### config.mk
export PLATFORM = ihp-sg13g2
export DESIGN_NAME = nx_xrfb_fifo_ctrl
export DESIGN_NICKNAME = d
export VERILOG_FILES = /design/src/rtl/nx_xrfb_fifo_ctrl_pkg.sv /design/src/rtl/nx_xrfb_fifo_ctrl.sv
export SDC_FILE = /design/constraint.sdc
export NUM_CORES = 1
export LEC_CHECK = 0
export CAP_MARGIN = 20
export CORE_AREA = 20 20 95 134
export DETAILED_ROUTE_END_ITERATION = 8
export DIE_AREA = 0 0 115 154
export DONT_BUFFER_PORTS = 1
export PLACE_DENSITY_LB_ADDON = 0.12
export SYNTH_ARGS = -nofsm -noshare
export SYNTH_HDL_FRONTEND = slang
export SYNTH_SLANG_ARGS = --single-unit
### constraint.sdc
create_clock -name clock -period 2.55 [get_ports clock]
set_clock_uncertainty 0.05 [all_clocks]
set_input_delay 0.255 -clock clock [delete_from_list [all_inputs] [get_ports clock]]
set_output_delay 0.255 -clock clock [all_outputs]
set_load 0.02 [all_outputs]
### src/rtl/nx_xrfb_fifo_ctrl_pkg.sv
// nx_xrfb_fifo_ctrl_pkg: XRFB primitive geometries and the parameter legality check
// shared by the FIFO controller and the memory-mapping helpers.
package nx_xrfb_fifo_ctrl_pkg;
  localparam int XRFB_64X18_ADDR_BITS = 6;
  localparam int XRFB_64X18_WIDTH = 18;
  localparam int XRFB_32X36_ADDR_BITS = 5;
  localparam int XRFB_32X36_WIDTH = 36;
  // Native data width of the XRFB addressed with addr_bits bits, 0 when no primitive matches.
  function automatic int xrfb_native_width(input int addr_bits);
    return addr_bits == XRFB_64X18_ADDR_BITS ? XRFB_64X18_WIDTH :
           addr_bits == XRFB_32X36_ADDR_BITS ? XRFB_32X36_WIDTH : 0;
  endfunction
  function automatic bit xrfb_geometry_ok(input int width, input int addr_bits);
    return xrfb_native_width(addr_bits) != 0 && width >= 1 && width <= xrfb_native_width(addr_bits);
  endfunction
endpackage

### src/rtl/nx_xrfb_fifo_ctrl.sv
// nx_xrfb_fifo_ctrl: turns one NX_XRFB register file into a valid/ready FIFO,
// managing wrap-bit pointers, full/empty flow control and a registered output stage.
module nx_xrfb_fifo_ctrl
  import nx_xrfb_fifo_ctrl_pkg::*;
#(
  parameter int WIDTH = 18,
  parameter int ADDR_BITS = 6
) (
  input  logic                 clock,
  input  logic                 async_reset,
  input  logic [WIDTH-1:0]     s_data,
  input  logic                 s_valid,
  output logic                 s_ready,
  output logic [WIDTH-1:0]     m_data,
  output logic                 m_valid,
  input  logic                 m_ready,
  output logic [WIDTH-1:0]     xrfb_i,
  output logic [ADDR_BITS-1:0] xrfb_wa,
  output logic                 xrfb_we,
  output logic                 xrfb_wea,
  output logic [ADDR_BITS-1:0] xrfb_ra,
  input  logic [WIDTH-1:0]     xrfb_o,
  output logic [ADDR_BITS:0]   level
);
  if (!xrfb_geometry_ok(WIDTH, ADDR_BITS)) begin : g_bad_geometry
    $error("nx_xrfb_fifo_ctrl: WIDTH=%0d ADDR_BITS=%0d matches no XRFB primitive", WIDTH, ADDR_BITS);
  end
  logic [ADDR_BITS:0] r_wr_ptr;
  logic [ADDR_BITS:0] r_rd_ptr;
  logic [WIDTH-1:0]   r_m_data;
  logic               r_m_valid;
  logic [ADDR_BITS:0] w_mem_cnt;
  logic               w_mem_empty;
  logic               w_mem_full;
  logic               w_push;
  logic               w_load;
  assign w_mem_cnt   = r_wr_ptr - r_rd_ptr;
  assign w_mem_empty = w_mem_cnt == '0;
  // Occupancy never exceeds 2^ADDR_BITS, so its top bit alone marks full.
  assign w_mem_full  = w_mem_cnt[ADDR_BITS];
  assign s_ready     = !w_mem_full && !async_reset;
  assign w_push      = s_valid && s_ready;
  assign w_load      = !w_mem_empty && (!r_m_valid || m_ready);
  assign xrfb_i      = s_data;
  assign xrfb_wa     = r_wr_ptr[ADDR_BITS-1:0];
  assign xrfb_we     = w_push;
  assign xrfb_wea    = 1'b1;
  assign xrfb_ra     = r_rd_ptr[ADDR_BITS-1:0];
  assign m_data      = r_m_data;
  assign m_valid     = r_m_valid;
  assign level       = w_mem_cnt + {{ADDR_BITS{1'b0}}, r_m_valid};
  // Pointers only meet when the memory is empty, so a load never reads the slot being written.
  always_ff @(posedge clock or posedge async_reset) begin
    if (async_reset) begin
      r_wr_ptr  <= '0;
      r_rd_ptr  <= '0;
      r_m_data  <= '0;
      r_m_valid <= 1'b0;
    end else begin
      if (w_push) r_wr_ptr <= r_wr_ptr + 1'b1;
      if (w_load) begin
        r_rd_ptr  <= r_rd_ptr + 1'b1;
        r_m_data  <= xrfb_o;
        r_m_valid <= 1'b1;
      end else if (r_m_valid && m_ready) begin
        r_m_valid <= 1'b0;
      end
    end
  end
endmodule

==> results.md, run 1 <==
Clocking:
- The total clock buffers created by CTS is 9.
- TritonCTS built the clock tree.
- The clock slew seen by the registers of the worst setup and hold paths is approximately 0.040 ns.
- The count of instances resized after the clock tree is built is 0.
- The number of buffers inserted by post-CTS setup repair is 0.
- The clock sink count is 33.
- The number of hold-repair buffers added at the cts stage is 0.
- The number of H-tree levels is 3.
- The library cell used as clock root buffer is sg13g2_buf_4.
- Clock latency on the worst-skew pair, taken at its later pin, is between 0.2 and 0.25 ns.
- The maximum root-to-sink buffer count is 2.

GRT:
- The number of antenna violations at the first check in global routing is 0.
- The via count of the first global-routing pass was ~1500.
- For this run, the total global-route usage over all layers was measured as 0.0582.
- Global routing finished with a remaining overflow of 0.
- The largest net degree at the start of global routing is 9.
- The first-pass GRT wire length is 10.7 mm.

STA:
- The portion of the clock cycle consumed by the worst path in the final layout is 0.893.
- For the final routed database, the setup TNS stands at 0 ns.
- The slew at the pin closest to its max-slew limit is between 0.3 and 0.4 ns.
- The routed design could run at a clock period as short as ~2.3 ns.
- The final hold violation count is 0.
- The highest attainable clock frequency is about 440 MHz.
- The number of max-fanout violations in the final report is 0.
- The slack of the critical path is 0.273 ns.
- Setup repair after global routing left no endpoint under its margin.
- The number of pins with negative max-slew slack in the final report is 0.
- Setup violations remaining at the end of the flow were counted as 0.
- The max-slew headroom at the worst pin is 0.866.

Cells and area:
- Of the cells placed in the final design, the portion with a size suffix greater than 1 is 0.115.
- The number of fill cells is 483.
- The post-layout net count is 244.
- The top cell types in the final layout, fill and taps aside, are sg13g2_dfrbpq_1 (33), sg13g2_xnor2_1 (21), sg13g2_buf_1 (16).
- The number of antenna diodes in the final layout is 0.
- The area growth from synthesis to layout is -3.72%.
- After the flow finishes, the layout carries non-filler instances totaling about 210.
- The commonest non-fill, non-tap cell in the layout is sg13g2_dfrbpq_1.

Logic synthesis:
- The number of library cell types mapped by synthesis is 33.
- For this run, the number of Yosys warnings is 1.
- The sequential area share after synthesis is 0.437.
- In the synthesized netlist the dominant register cell turns out to be sg13g2_dfrbpq_1.
- The synthesized net count is 256.
- The average cell area after synthesis is 17.1 um2.
- The number of instances in the synthesized netlist is approximately 220.
- After synthesis the netlist holds a flip-flop and latch count of 33.
- The cell area that synthesis handed to floorplanning was 3700 um2.

Place:
- The congestion estimate from routability-driven global placement came to 0.513.
- Summed over all nets, the half-perimeter wirelength after detailed placement is 6.06 mm.
- The instance count after placement with tap cells included is 193.
- At the placement stage, the worst setup path has a slack of ~0.29 ns.
- Port buffering added 0 buffers.

Route:
- In the routed design, unresolved DRC markers number 0.
- The detail route stage leaves a number of antenna-violating nets equal to 0.
- The detailed router's first-iteration violation count is 81.
- The detail-routed net length per standard cell is between 30 and 40 um.
- The wire length reported by the detailed router is around 7.3 mm.
- After detailed routing, the number of vias per cell comes to ~6.7.
- The total iterations of the first detailed-routing run is 4.
- The detailed router placed approximately 1400 vias in this run.

Worst setup path:
- Data on the critical path arrives at its endpoint at 2.33 ns.
- The type of destination of the critical path is a flip-flop.
- The worst setup path is of the flip-flop to flip-flop kind.
- The slowest library cell on the worst path is sg13g2_or4_1.
- The worst setup path is launched from a flip-flop.
- The maximum fanout along the worst path is 8.
- In this design, the stage delay of the slowest critical-path cell is 0.32 ns.
- The critical path goes through nor2b_2 -> a221oi_1 -> o21ai_1 -> a22oi_1 -> nand3_1 -> or4_1 -> nand2_2 -> buf_1 -> mux2_2.
- Data on the critical path is required at its endpoint by about 2.6 ns.

Die:
- In this run the core area contains 29 standard-cell rows.
- The starting density of the core is 0.454.
- The inserted tap cell count is 0.
- The die is around 150 um tall.
- The die is approximately 120 um wide.
- The full die area is ~18000 um2.
- The top-level port count is about 100.
- The total core area is 8160 um2.

Power:
- The design draws approximately 2.4 mW.
- The peak supply drop is 2.69 mV.
- The power density normalized to cell area is around 670 nW/um2.
- Summed over all cells, the static leakage comes to slightly above 300 nW.

Run:
- Max-cap violations in this run came to 0.

Outcome:
- The flow ran to the end, and the final reports show no timing, DRC or antenna violations.

Hold path:
- The tightest min-delay check is of the primary input to flip-flop type.
-- metrics by stage --
stage,util,hold WS [ns],area [um2]
CTS,0.437,0.0965,3570
floorplan,-,0.234,3700
finish,0.437,0.114,3570
detailed placement,0.416,0.259,3400
global placement,0.416,0.257,3400
global route,0.437,0.0909,3570
-- cell usage after synthesis, drive strengths merged, types with 2 or more instances --
cell type / count / area share
and2: 9 / 0.022
nor3: 6 / 0.015
nor2b: 9 / 0.023
and4: 2 / 0.0078
nor2: 13 / 0.025
xnor2: 21 / 0.082
nand2b: 7 / 0.017
nand2: 10 / 0.021
o21ai: 11 / 0.027
buf: 39 / 0.11
inv: 5 / 0.0073
mux2: 18 / 0.093
nand3: 6 / 0.015
dfrbpq: 33 / 0.44
nor4: 2 / 0.0088
nand4: 3 / 0.0088
a221oi: 4 / 0.016
or4: 3 / 0.012
a22oi: 5 / 0.015
xor2: 5 / 0.020
-- power breakdown --
group | switching [mW] | internal, mW
combinational | 0.648 | 0.392
sequential | 0.170 | 0.917
clock | 0.127 | 0.137
total | 0.945 | 1.45
-- worst paths after layout --
check                                  from     endpoint  slack, ns  cells past startpoint
worst max-delay path            r_rd_ptr[0]   m_data[13]       0.27                      9
worst min-delay path              xrfb_o[7]    m_data[7]       0.11                      1
worst max register to register  r_rd_ptr[0]   m_data[13]       0.27                      9
worst min register to register  r_rd_ptr[6]  r_rd_ptr[6]       0.27                      1
max in group asynchronous       async_reset    m_data[6]       1.57                      4
min in group asynchronous       async_reset  r_wr_ptr[6]       0.19                      1
-- layer usage --
layer / wire length, um / vias to the layer above / global-route usage
Metal1: - / 708 / -
Metal2: 4030 / 653 / 0.149
Metal3: 3120 / 31 / 0.0877
Metal4: 185 / 0 / 0.00211
Metal5: 0 / - / 0
-- area by class of cell --
cell class                 instances  area, um2  area share
sequential                        33       1620       0.453
timing repair buffer              16        116      0.0326
clock buffer                       9        131      0.0366
tie                                1       7.26     0.00204
inverter                           5       27.2     0.00763
multi-input combinational        138       1630       0.457
clock inverter                     7       38.1      0.0107
-- worst max-delay path: cells and delay by family (launching register included) --
family | cells | cell delay, ns
and+or+nand+nor | 4 | 0.72
AOI/OAI and AO/OA | 3 | 0.71
DFF | 1 | 0.24
buffers and inverters | 1 | 0.22
muxes | 1 | 0.23
-- state kept, by name (all words and copies together), names as in the netlist --
register and cells:
m_data 18, m_valid 1, r_rd_ptr 7, r_wr_ptr 7
-- cells by family after synthesis --
family | synth area share
and+or+nand+nor | 0.186
muxes | 0.0926
buffers and inverters | 0.122
other | 0.00196
AOI/OAI and AO/OA | 0.0597
xor gates and xnor gates | 0.102
DFF | 0.437
Power figures use the tool's default switching activity.
==> run 2, diff against run 1 <==
- GPL_TIMING_DRIVEN: default -> 0
- SKIP_LAST_GASP: default -> 1
==> results.md, run 2 (synthesized netlist as in run 1, its figures left out) <==
Route:
- For this run, design rule violations remaining after detail routing come to 0.
- The post-route Metal2 wirelength is 4.68 mm.
- In this run, the number of DRC markers left after iteration 0 of detailed routing was about 110.
- The top metal layer carrying routed signals is Metal4.
- The detail route stage leaves a number of antenna-violating nets equal to 0.
- For this block, the via count after detailed routing is between 1500 and 2000.
- The pre-antenna-repair detailed-routing pass consisted of 4 iterations.
- The sum of Metal4 wire segment lengths after detailed routing is 317 um.
- The detail-routed net length per standard cell is between 30 and 40 um.
- In the routed layout, each cell is associated on average with a via count of ~6.3.
- The wire length reported by the detailed router is between 8 and 9 mm.
- The sum of Metal3 wire segment lengths after detailed routing is just over 3 mm.

Place:
- The instance count after placement with tap cells included is ~230.
- The number of buffers added on ports is 0.
- At the placement stage, the worst setup path has a slack of -0.373 ns.
- In this run the cell area measured after placement is 3780 um2.
- The HPWL reported at the end of detailed placement is approximately 6.8 mm.
- The congestion estimate from routability-driven global placement came to between 0.5 and 0.6.

Cells and area:
- The share of post-route cells with drive strength above 1 is 0.149.
- The area growth from synthesis to layout is 8.53%.
- The number of diodes added for antenna fixing is 0.
- In the layout the commonest cells are sg13g2_buf_1 (44), sg13g2_dfrbpq_1 (32), sg13g2_xnor2_1 (21).
- The count of cells in the finished layout, fillers not included, comes to 248.
- The register with the most flip-flops in the layout has 18 of them.
- The finished cells cover ~4000 um2.
- The number of fill cells is ~500.
- Leaving out fill and tap cells, the most frequent cell in the layout is sg13g2_buf_1.
- The final layout contains 283 nets.

Die:
- The standard-cell row count is 29.
- The die span in x is ~120 um.
- The top-level port count is between 90 and 100.
- The flow inserted 0 tap cells.
- Measured along the y axis, the die boundary spans ~150 um.
- For this configuration, the core starts out at a cell density of 0.454.
- The full die area is approximately 18000 um2.
- The floorplan step defined a core boundary enclosing between 8000 and 9000 um2.

Clocking:
- The maximum root-to-sink buffer count is 2.
- Counting the buffers created by CTS gives 9.
- Clock-pin slew was measured on the worst setup and hold paths at ~0.040 ns.
- The clock sink count is 33.
- The library cell used as clock root buffer is sg13g2_buf_4.
- The clock latency of the later-clocked register in the worst-skew pair is between 0.2 and 0.25 ns.
- For this design, the CTS-stage hold fixing added 0 buffers.
- The number of H-tree levels is 3.
- The TritonCTS clock tree is done.

Hold path:
- Counting instances, the worst hold path has a depth of 1.
- The class of the most critical hold timing path is primary input to flip-flop.
- The worst hold path terminates at m_data[7].
- In this run the most critical hold path is launched from xrfb_o[7].

STA:
- For the final routed database, the setup TNS stands at 0 ns.
- Dividing the final minimum period by the clock period gives 0.936.
- The post-route minimum period is between 2 and 2.5 ns.
- The worst pin sits at a relative slew slack of 0.870.
- The number of pins with negative max-slew slack in the final report is 0.
- The count of endpoints failing setup in the final report is 0.
- The number of max-fanout violations in the final report is 0.
- Setup repair after global routing left no endpoint under its margin.
- Across all setup checks in the final design, the least slack found is about 0.16 ns.
- At the pin with the least slew margin, the transition time is roughly 0.33 ns.
- For this run, the top clock speed supported by timing is between 400 and 500 MHz.
- The final hold violation count is 0.

Power:
- Dividing total power by cell area gives a power density of about 640 nW/um2.
- The post-route total power is 2.57 mW.
- The analysis attributes to cell leakage a power of roughly 280 nW.
- The peak supply drop is between 3 and 4 mV.

Worst setup path:
- Along the worst path, the maximum fanout reaches 8.
- STA classifies the critical path endpoint as a flip-flop.
- The worst register-to-register path begins at r_rd_ptr[0].
- The required time of the worst setup path is approximately 2.6 ns.
- The worst register-to-register path has a depth of 15.
- The nature of the critical path startpoint is a flip-flop.
- The reg-to-reg endpoint is m_data[4].
- STA puts the critical path data arrival time at between 2 and 2.5 ns.
- Setup slack on the worst reg-to-reg path comes out at approximately 0.16 ns.
- The worst setup path is of the flip-flop to flip-flop kind.

GRT:
- The overall global routing resource usage is 0.0646.
- The largest net degree at the start of global routing is 9.
- The first-pass GRT wire length is about 12 mm.
- The via count of the first global-routing pass is ~1600.
- After global routing the overflow that remains totals 0.
- The number of antenna violations at the first check in global routing is 0.

Outcome:
- The run finished with clean final reports.

Run:
- The max-capacitance violation count is 0.
[run 2: area by class of cell]
| class | instances | area (um2) | area share |
|---|---|---|---|
| plain buffers | 39 | 423 | 0.105 |
| inverters | 5 | 27.2 | 0.00677 |
| clock inverters | 7 | 38.1 | 0.00948 |
| tie cells | 1 | 7.26 | 0.00181 |
| repair buffers | 16 | 134 | 0.0334 |
| multi-input cells | 138 | 1640 | 0.408 |
| clock buffers | 9 | 131 | 0.0325 |
| flip-flops and latches | 33 | 1620 | 0.403 |
[run 2: worst max-delay path by stage]
| stage | from | end | slack, ns | depth (start not counted) |
|---|---|---|---|---|
| 4_1_cts | r_rd_ptr[0] | m_data[4] | 0.04 | 15 |
| 3_5_place_dp | r_rd_ptr[0] | m_data[3] | -0.37 | 15 |
| 6_report | r_rd_ptr[0] | m_data[4] | 0.16 | 15 |
| 2_1_floorplan | r_rd_ptr[0] | m_data[10] | 0.64 | 12 |
| 3_3_place_gp | r_rd_ptr[0] | m_data[6] | 0.43 | 12 |
| 5_1_grt | r_rd_ptr[0] | m_data[4] | 0.002 | 15 |
[run 2: power breakdown]
part	switching (mW)	internal [mW]	total, mW
Combinational	0.715	0.523	1.24
Clock	0.124	0.137	0.262
Sequential	0.153	0.920	1.07
[run 2: repair_timing]
action	in CTS	in global routing
setup buffers	5	0
resized for setup	3	4
pin swaps	3	5
setup endpoints to repair	17	8
[run 2: through the flow]
step                       util  hold slack [ns]
final                     0.493            0.117
after global placement    0.454            0.257
after global routing      0.493           0.0919
after floorplan               -            0.234
after detailed placement  0.464            0.262
after CTS                 0.490            0.101
[run 2: critical path, stage by stage (launching register included)]
cell             delay (ns)
sg13g2_dfrbpq_2        0.20
sg13g2_buf_16          0.08
sg13g2_buf_2           0.11
sg13g2_nor2b_2         0.11
sg13g2_a221oi_1        0.30
sg13g2_or3_2           0.23
sg13g2_a221oi_1        0.11
sg13g2_nor4_2          0.24
sg13g2_or4_1           0.14
sg13g2_buf_4           0.11
sg13g2_nand2_2         0.05
sg13g2_buf_8           0.08
sg13g2_buf_4           0.11
sg13g2_buf_16          0.09
sg13g2_buf_4           0.10
sg13g2_mux2_1          0.14
[run 2: per-layer routing]
| metal | vias to the layer above | global-route usage |
|---|---|---|
| Metal1 | 787 | - |
| Metal5 | - | 0 |
| Metal4 | 0 | 0.00105 |
| Metal3 | 48 | 0.0880 |
| Metal2 | 719 | 0.178 |
==> run 3, diff against run 2 <==
- ABC_AREA: default -> 1
- CORE_AREA: 20 20 95 134 -> 20 20 95 135
- DIE_AREA: 0 0 115 154 -> 0 0 115 155
==> results.md, run 3 <==
Logic synthesis:
- The sequential area share after synthesis is 0.429.
- The number of library cell types mapped by synthesis is 23.
- The biggest area contributor in the post-synthesis netlist is sg13g2_dfrbpq_1.
- Among all flip-flop cells after synthesis, the most frequent one is sg13g2_dfrbpq_1.
- After synthesis, the cell types taking the most area are sg13g2_dfrbpq_1 (43%), sg13g2_nand2_2 (14%), sg13g2_nand2_1 (8.1%).
- The average cell area after synthesis is 14.6 um2.
- The fraction of synthesized cell area taken by the top area cell type is 0.429.
- In the synthesized netlist, the cells that appear most often are sg13g2_nand2_2 (49), sg13g2_nand2_1 (42), sg13g2_buf_1 (34).
- The synthesized design contains 33 register bits.
- The synthesized area is between 3000 and 4000 um2.
- Synthesis produced between 200 and 300 cells.
- The most common cell in the netlist is sg13g2_nand2_2.
- The number of nets handed over by synthesis was 298.
- For this run, the number of Yosys warnings is 1.

STA:
- The total negative slack is 0 ns.
- The number of pins with negative max-slew slack in the final report came to 0.
- The portion of the clock cycle consumed by the worst path in the final layout is 0.850.
- The highest attainable clock frequency is ~460 MHz.
- The worst pin sits at a relative slew slack of 0.897.
- Hold is met by about 0.086 ns.
- The number of max-fanout violations in the final report came to 0.
- Setup repair after global routing left no endpoint under its margin.
- The final hold violation count was 0.
- Setup violations remaining at the end of the flow were counted as 0.
- The post-route minimum period is around 2.2 ns.
- The slew at the pin closest to its max-slew limit is about 0.26 ns.

Die:
- The standard-cell row count is 29.
- The inserted tap cell count is 0.
- The die span in x is between 100 and 150 um.
- Pin placement for this block handled just under 100 I/O pins.
- The vertical extent of the die is roughly 160 um.
- The total core area is ~8200 um2.
- The floorplan step defined a die boundary enclosing 17800 um2.
- The starting density of the core is 0.463.

Run:
- The max-capacitance violation count is 0.

Worst setup path:
- Counting stages on the worst path, the most repeated cell is sg13g2_nand2_2.
- The type of destination of the critical path is a flip-flop.
- The required time of the worst setup path is 2.61 ns.
- Measured in cells, the most critical reg-to-reg path has a length of 17.
- Walking the worst path, the cells encountered are nand2_2 -> a21oi_2 -> nand2_2 -> nand3_1 -> nand2_2 -> nand2_2 -> nand2_2 -> nand2_2 -> nand3_1 -> nand2_2 -> buf_1 -> nand2_2 -> nand2_2 -> buf_8 -> buf_1 -> nand2_2 -> nand2_2.
- The startpoint-to-endpoint class of the critical path is flip-flop to flip-flop.
- STA puts the critical path data arrival time at ~2.2 ns.
- The worst setup path is launched from a flip-flop.
- The delay of the slowest cell on the worst path is approximately 0.28 ns.
- Along the worst path, the maximum fanout reaches 8.
- The slowest library cell on the worst path is sg13g2_dfrbpq_1.

Clocking:
- For this design, the sink count on the clock tree is 33.
- The number of buffers inserted by post-CTS setup repair is 0.
- The TritonCTS clock tree is done.
- The maximum root-to-sink buffer count is 2.
- The clock tree synthesis step divided the H-tree into 3 levels.
- The total clock buffers created by CTS is 9.
- The clock slew seen by the registers of the worst setup and hold paths is roughly 0.040 ns.
- The library cell used as clock root buffer is sg13g2_buf_4.
- Clock latency on the worst-skew pair, taken at its later pin, is approximately 0.23 ns.
- The count of instances resized after the clock tree is built is 0.
- After clock tree synthesis, the flow added hold-fix buffers numbering 0.

Place:
- The instance count after placement with tap cells included is about 270.
- The global placer's final weighted congestion is between 0.5 and 0.6.
- The HPWL reported at the end of detailed placement is 6.67 mm.
- Input and output buffers added on the ports amount to 0.
- The placed instances occupy a cell area of 3870 um2.

Cells and area:
- The count of placed standard cells in the final layout, fillers left out is between 200 and 300.
- The layout has between 400 and 500 filler cells.
- The number of flip-flops in the largest register is 18.
- The net count of the finished layout is about 320.
- The area growth from synthesis to layout is 7.17%.
- The summed area of non-filler cells in the final layout is approximately 4000 um2.
- The number of diodes added for antenna fixing is 0.
- The post-route core utilization is 0.496.
- Of the cells placed in the final design, the portion with a size suffix greater than 1 is 0.236.
- Leaving out fill and tap cells, the most frequent cells in the layout are sg13g2_nand2_2 (49), sg13g2_buf_1 (48), sg13g2_nand2_1 (42).
- The commonest non-fill, non-tap cell in the layout is sg13g2_nand2_2.

Route:
- The routed design has ~8.0 mm of wire.
- The detailed router's first-iteration violation count is 48.
- The routed via count divided by cell count is roughly 5.2.
- The detail-routed net length per standard cell is ~28 um.
- The total number of vias is 1491.
- The number of nets still failing antenna checks after routing is 0.
- The count of unresolved DRC violations after routing is 0.
- The first detailed-routing pass took 4 iterations.

Power:
- The power density normalized to cell area is 528 nW/um2.
- The peak supply drop is about 4.3 mV.
- The analysis attributes to cell leakage a power of about 270 nW.

GRT:
- Entering global routing, the biggest net connects 9 pins.
- The number of antenna violations at the first check in global routing was 0.
- The first global-routing pass estimated about 12 mm of wire.
- For this run the aggregate overflow at the end of global routing stands at 0.
- For this run, the total global-route usage over all layers was measured as 0.0655.
- The via count of the first global-routing pass is 1585.

Hold path:
- The number of cells on the worst hold path is 2.
- The class of the most critical hold timing path is primary input to flip-flop.

Outcome:
- The run finished with clean final reports.
## run 3: metal layers
metal	wire length, um	GRT usage	vias to the layer above
Metal1	-	-	865
Metal2	4840	0.177	616
Metal3	3120	0.0935	10
Metal4	45	0	0
Metal5	0	0	-
## run 3: cells by family (layout without fill, tap and decap cells)
logic type / Yosys count / count (layout) / share of synthesized area
flip-flops: 33 / 33 / 0.429
XOR/XNOR: 29 / 29 / 0.112
AO/OA/AOI/OAI: 2 / 2 / 0.00625
AND/OR/NAND/NOR: 142 / 142 / 0.347
buffers and inverters: 51 / 81 / 0.104
other: 1 / 1 / 0.00192
## run 3: cell type report
| type | instances | area (um2) | area share |
|---|---|---|---|
| plain buffers | 39 | 321 | 0.0794 |
| inverters | 12 | 72.6 | 0.0180 |
| multi-input cells | 173 | 1750 | 0.434 |
| repair buffers | 14 | 102 | 0.0251 |
| flip-flops and latches | 33 | 1620 | 0.400 |
| tie cells | 1 | 7.26 | 0.00180 |
| clock inverters | 7 | 38.1 | 0.00943 |
| clock buffers | 9 | 131 | 0.0323 |
## run 3: worst paths after layout
check | start | end | slack (ns)
hold reg to reg | r_wr_ptr[6] | r_wr_ptr[6] | 0.27
setup / recovery | r_rd_ptr[0] | m_data[15] | 0.38
hold / removal | xrfb_o[0] | m_data[0] | 0.09
setup reg to reg | r_rd_ptr[0] | m_data[15] | 0.38
max in group asynchronous | async_reset | m_data[15] | 1.80
min in group asynchronous | async_reset | m_data[4] | 0.35
## run 3: through the flow
stage	power (mW)	worst slack, ns
after global routing	2.28	0.146
final	2.13	0.381
after CTS	2.17	0.351
after floorplan	1.71	0.983
after detailed placement	1.89	0.386
after global placement	1.87	0.675
## run 3: worst max-delay path, delay by kind of cell, from the launching register on
family                 cells  cell delay (ns)
AO/OA/AOI/OAI              1             0.10
buffers and inverters      3             0.53
flip-flops                 1             0.28
AND/OR/NAND/NOR           13             1.08
## run 3: where the power goes
group | switching [mW] | internal (mW) | total [mW]
Combinational | 0.578 | 0.315 | 0.893
Sequential | 0.120 | 0.845 | 0.965
Clock | 0.137 | 0.137 | 0.275
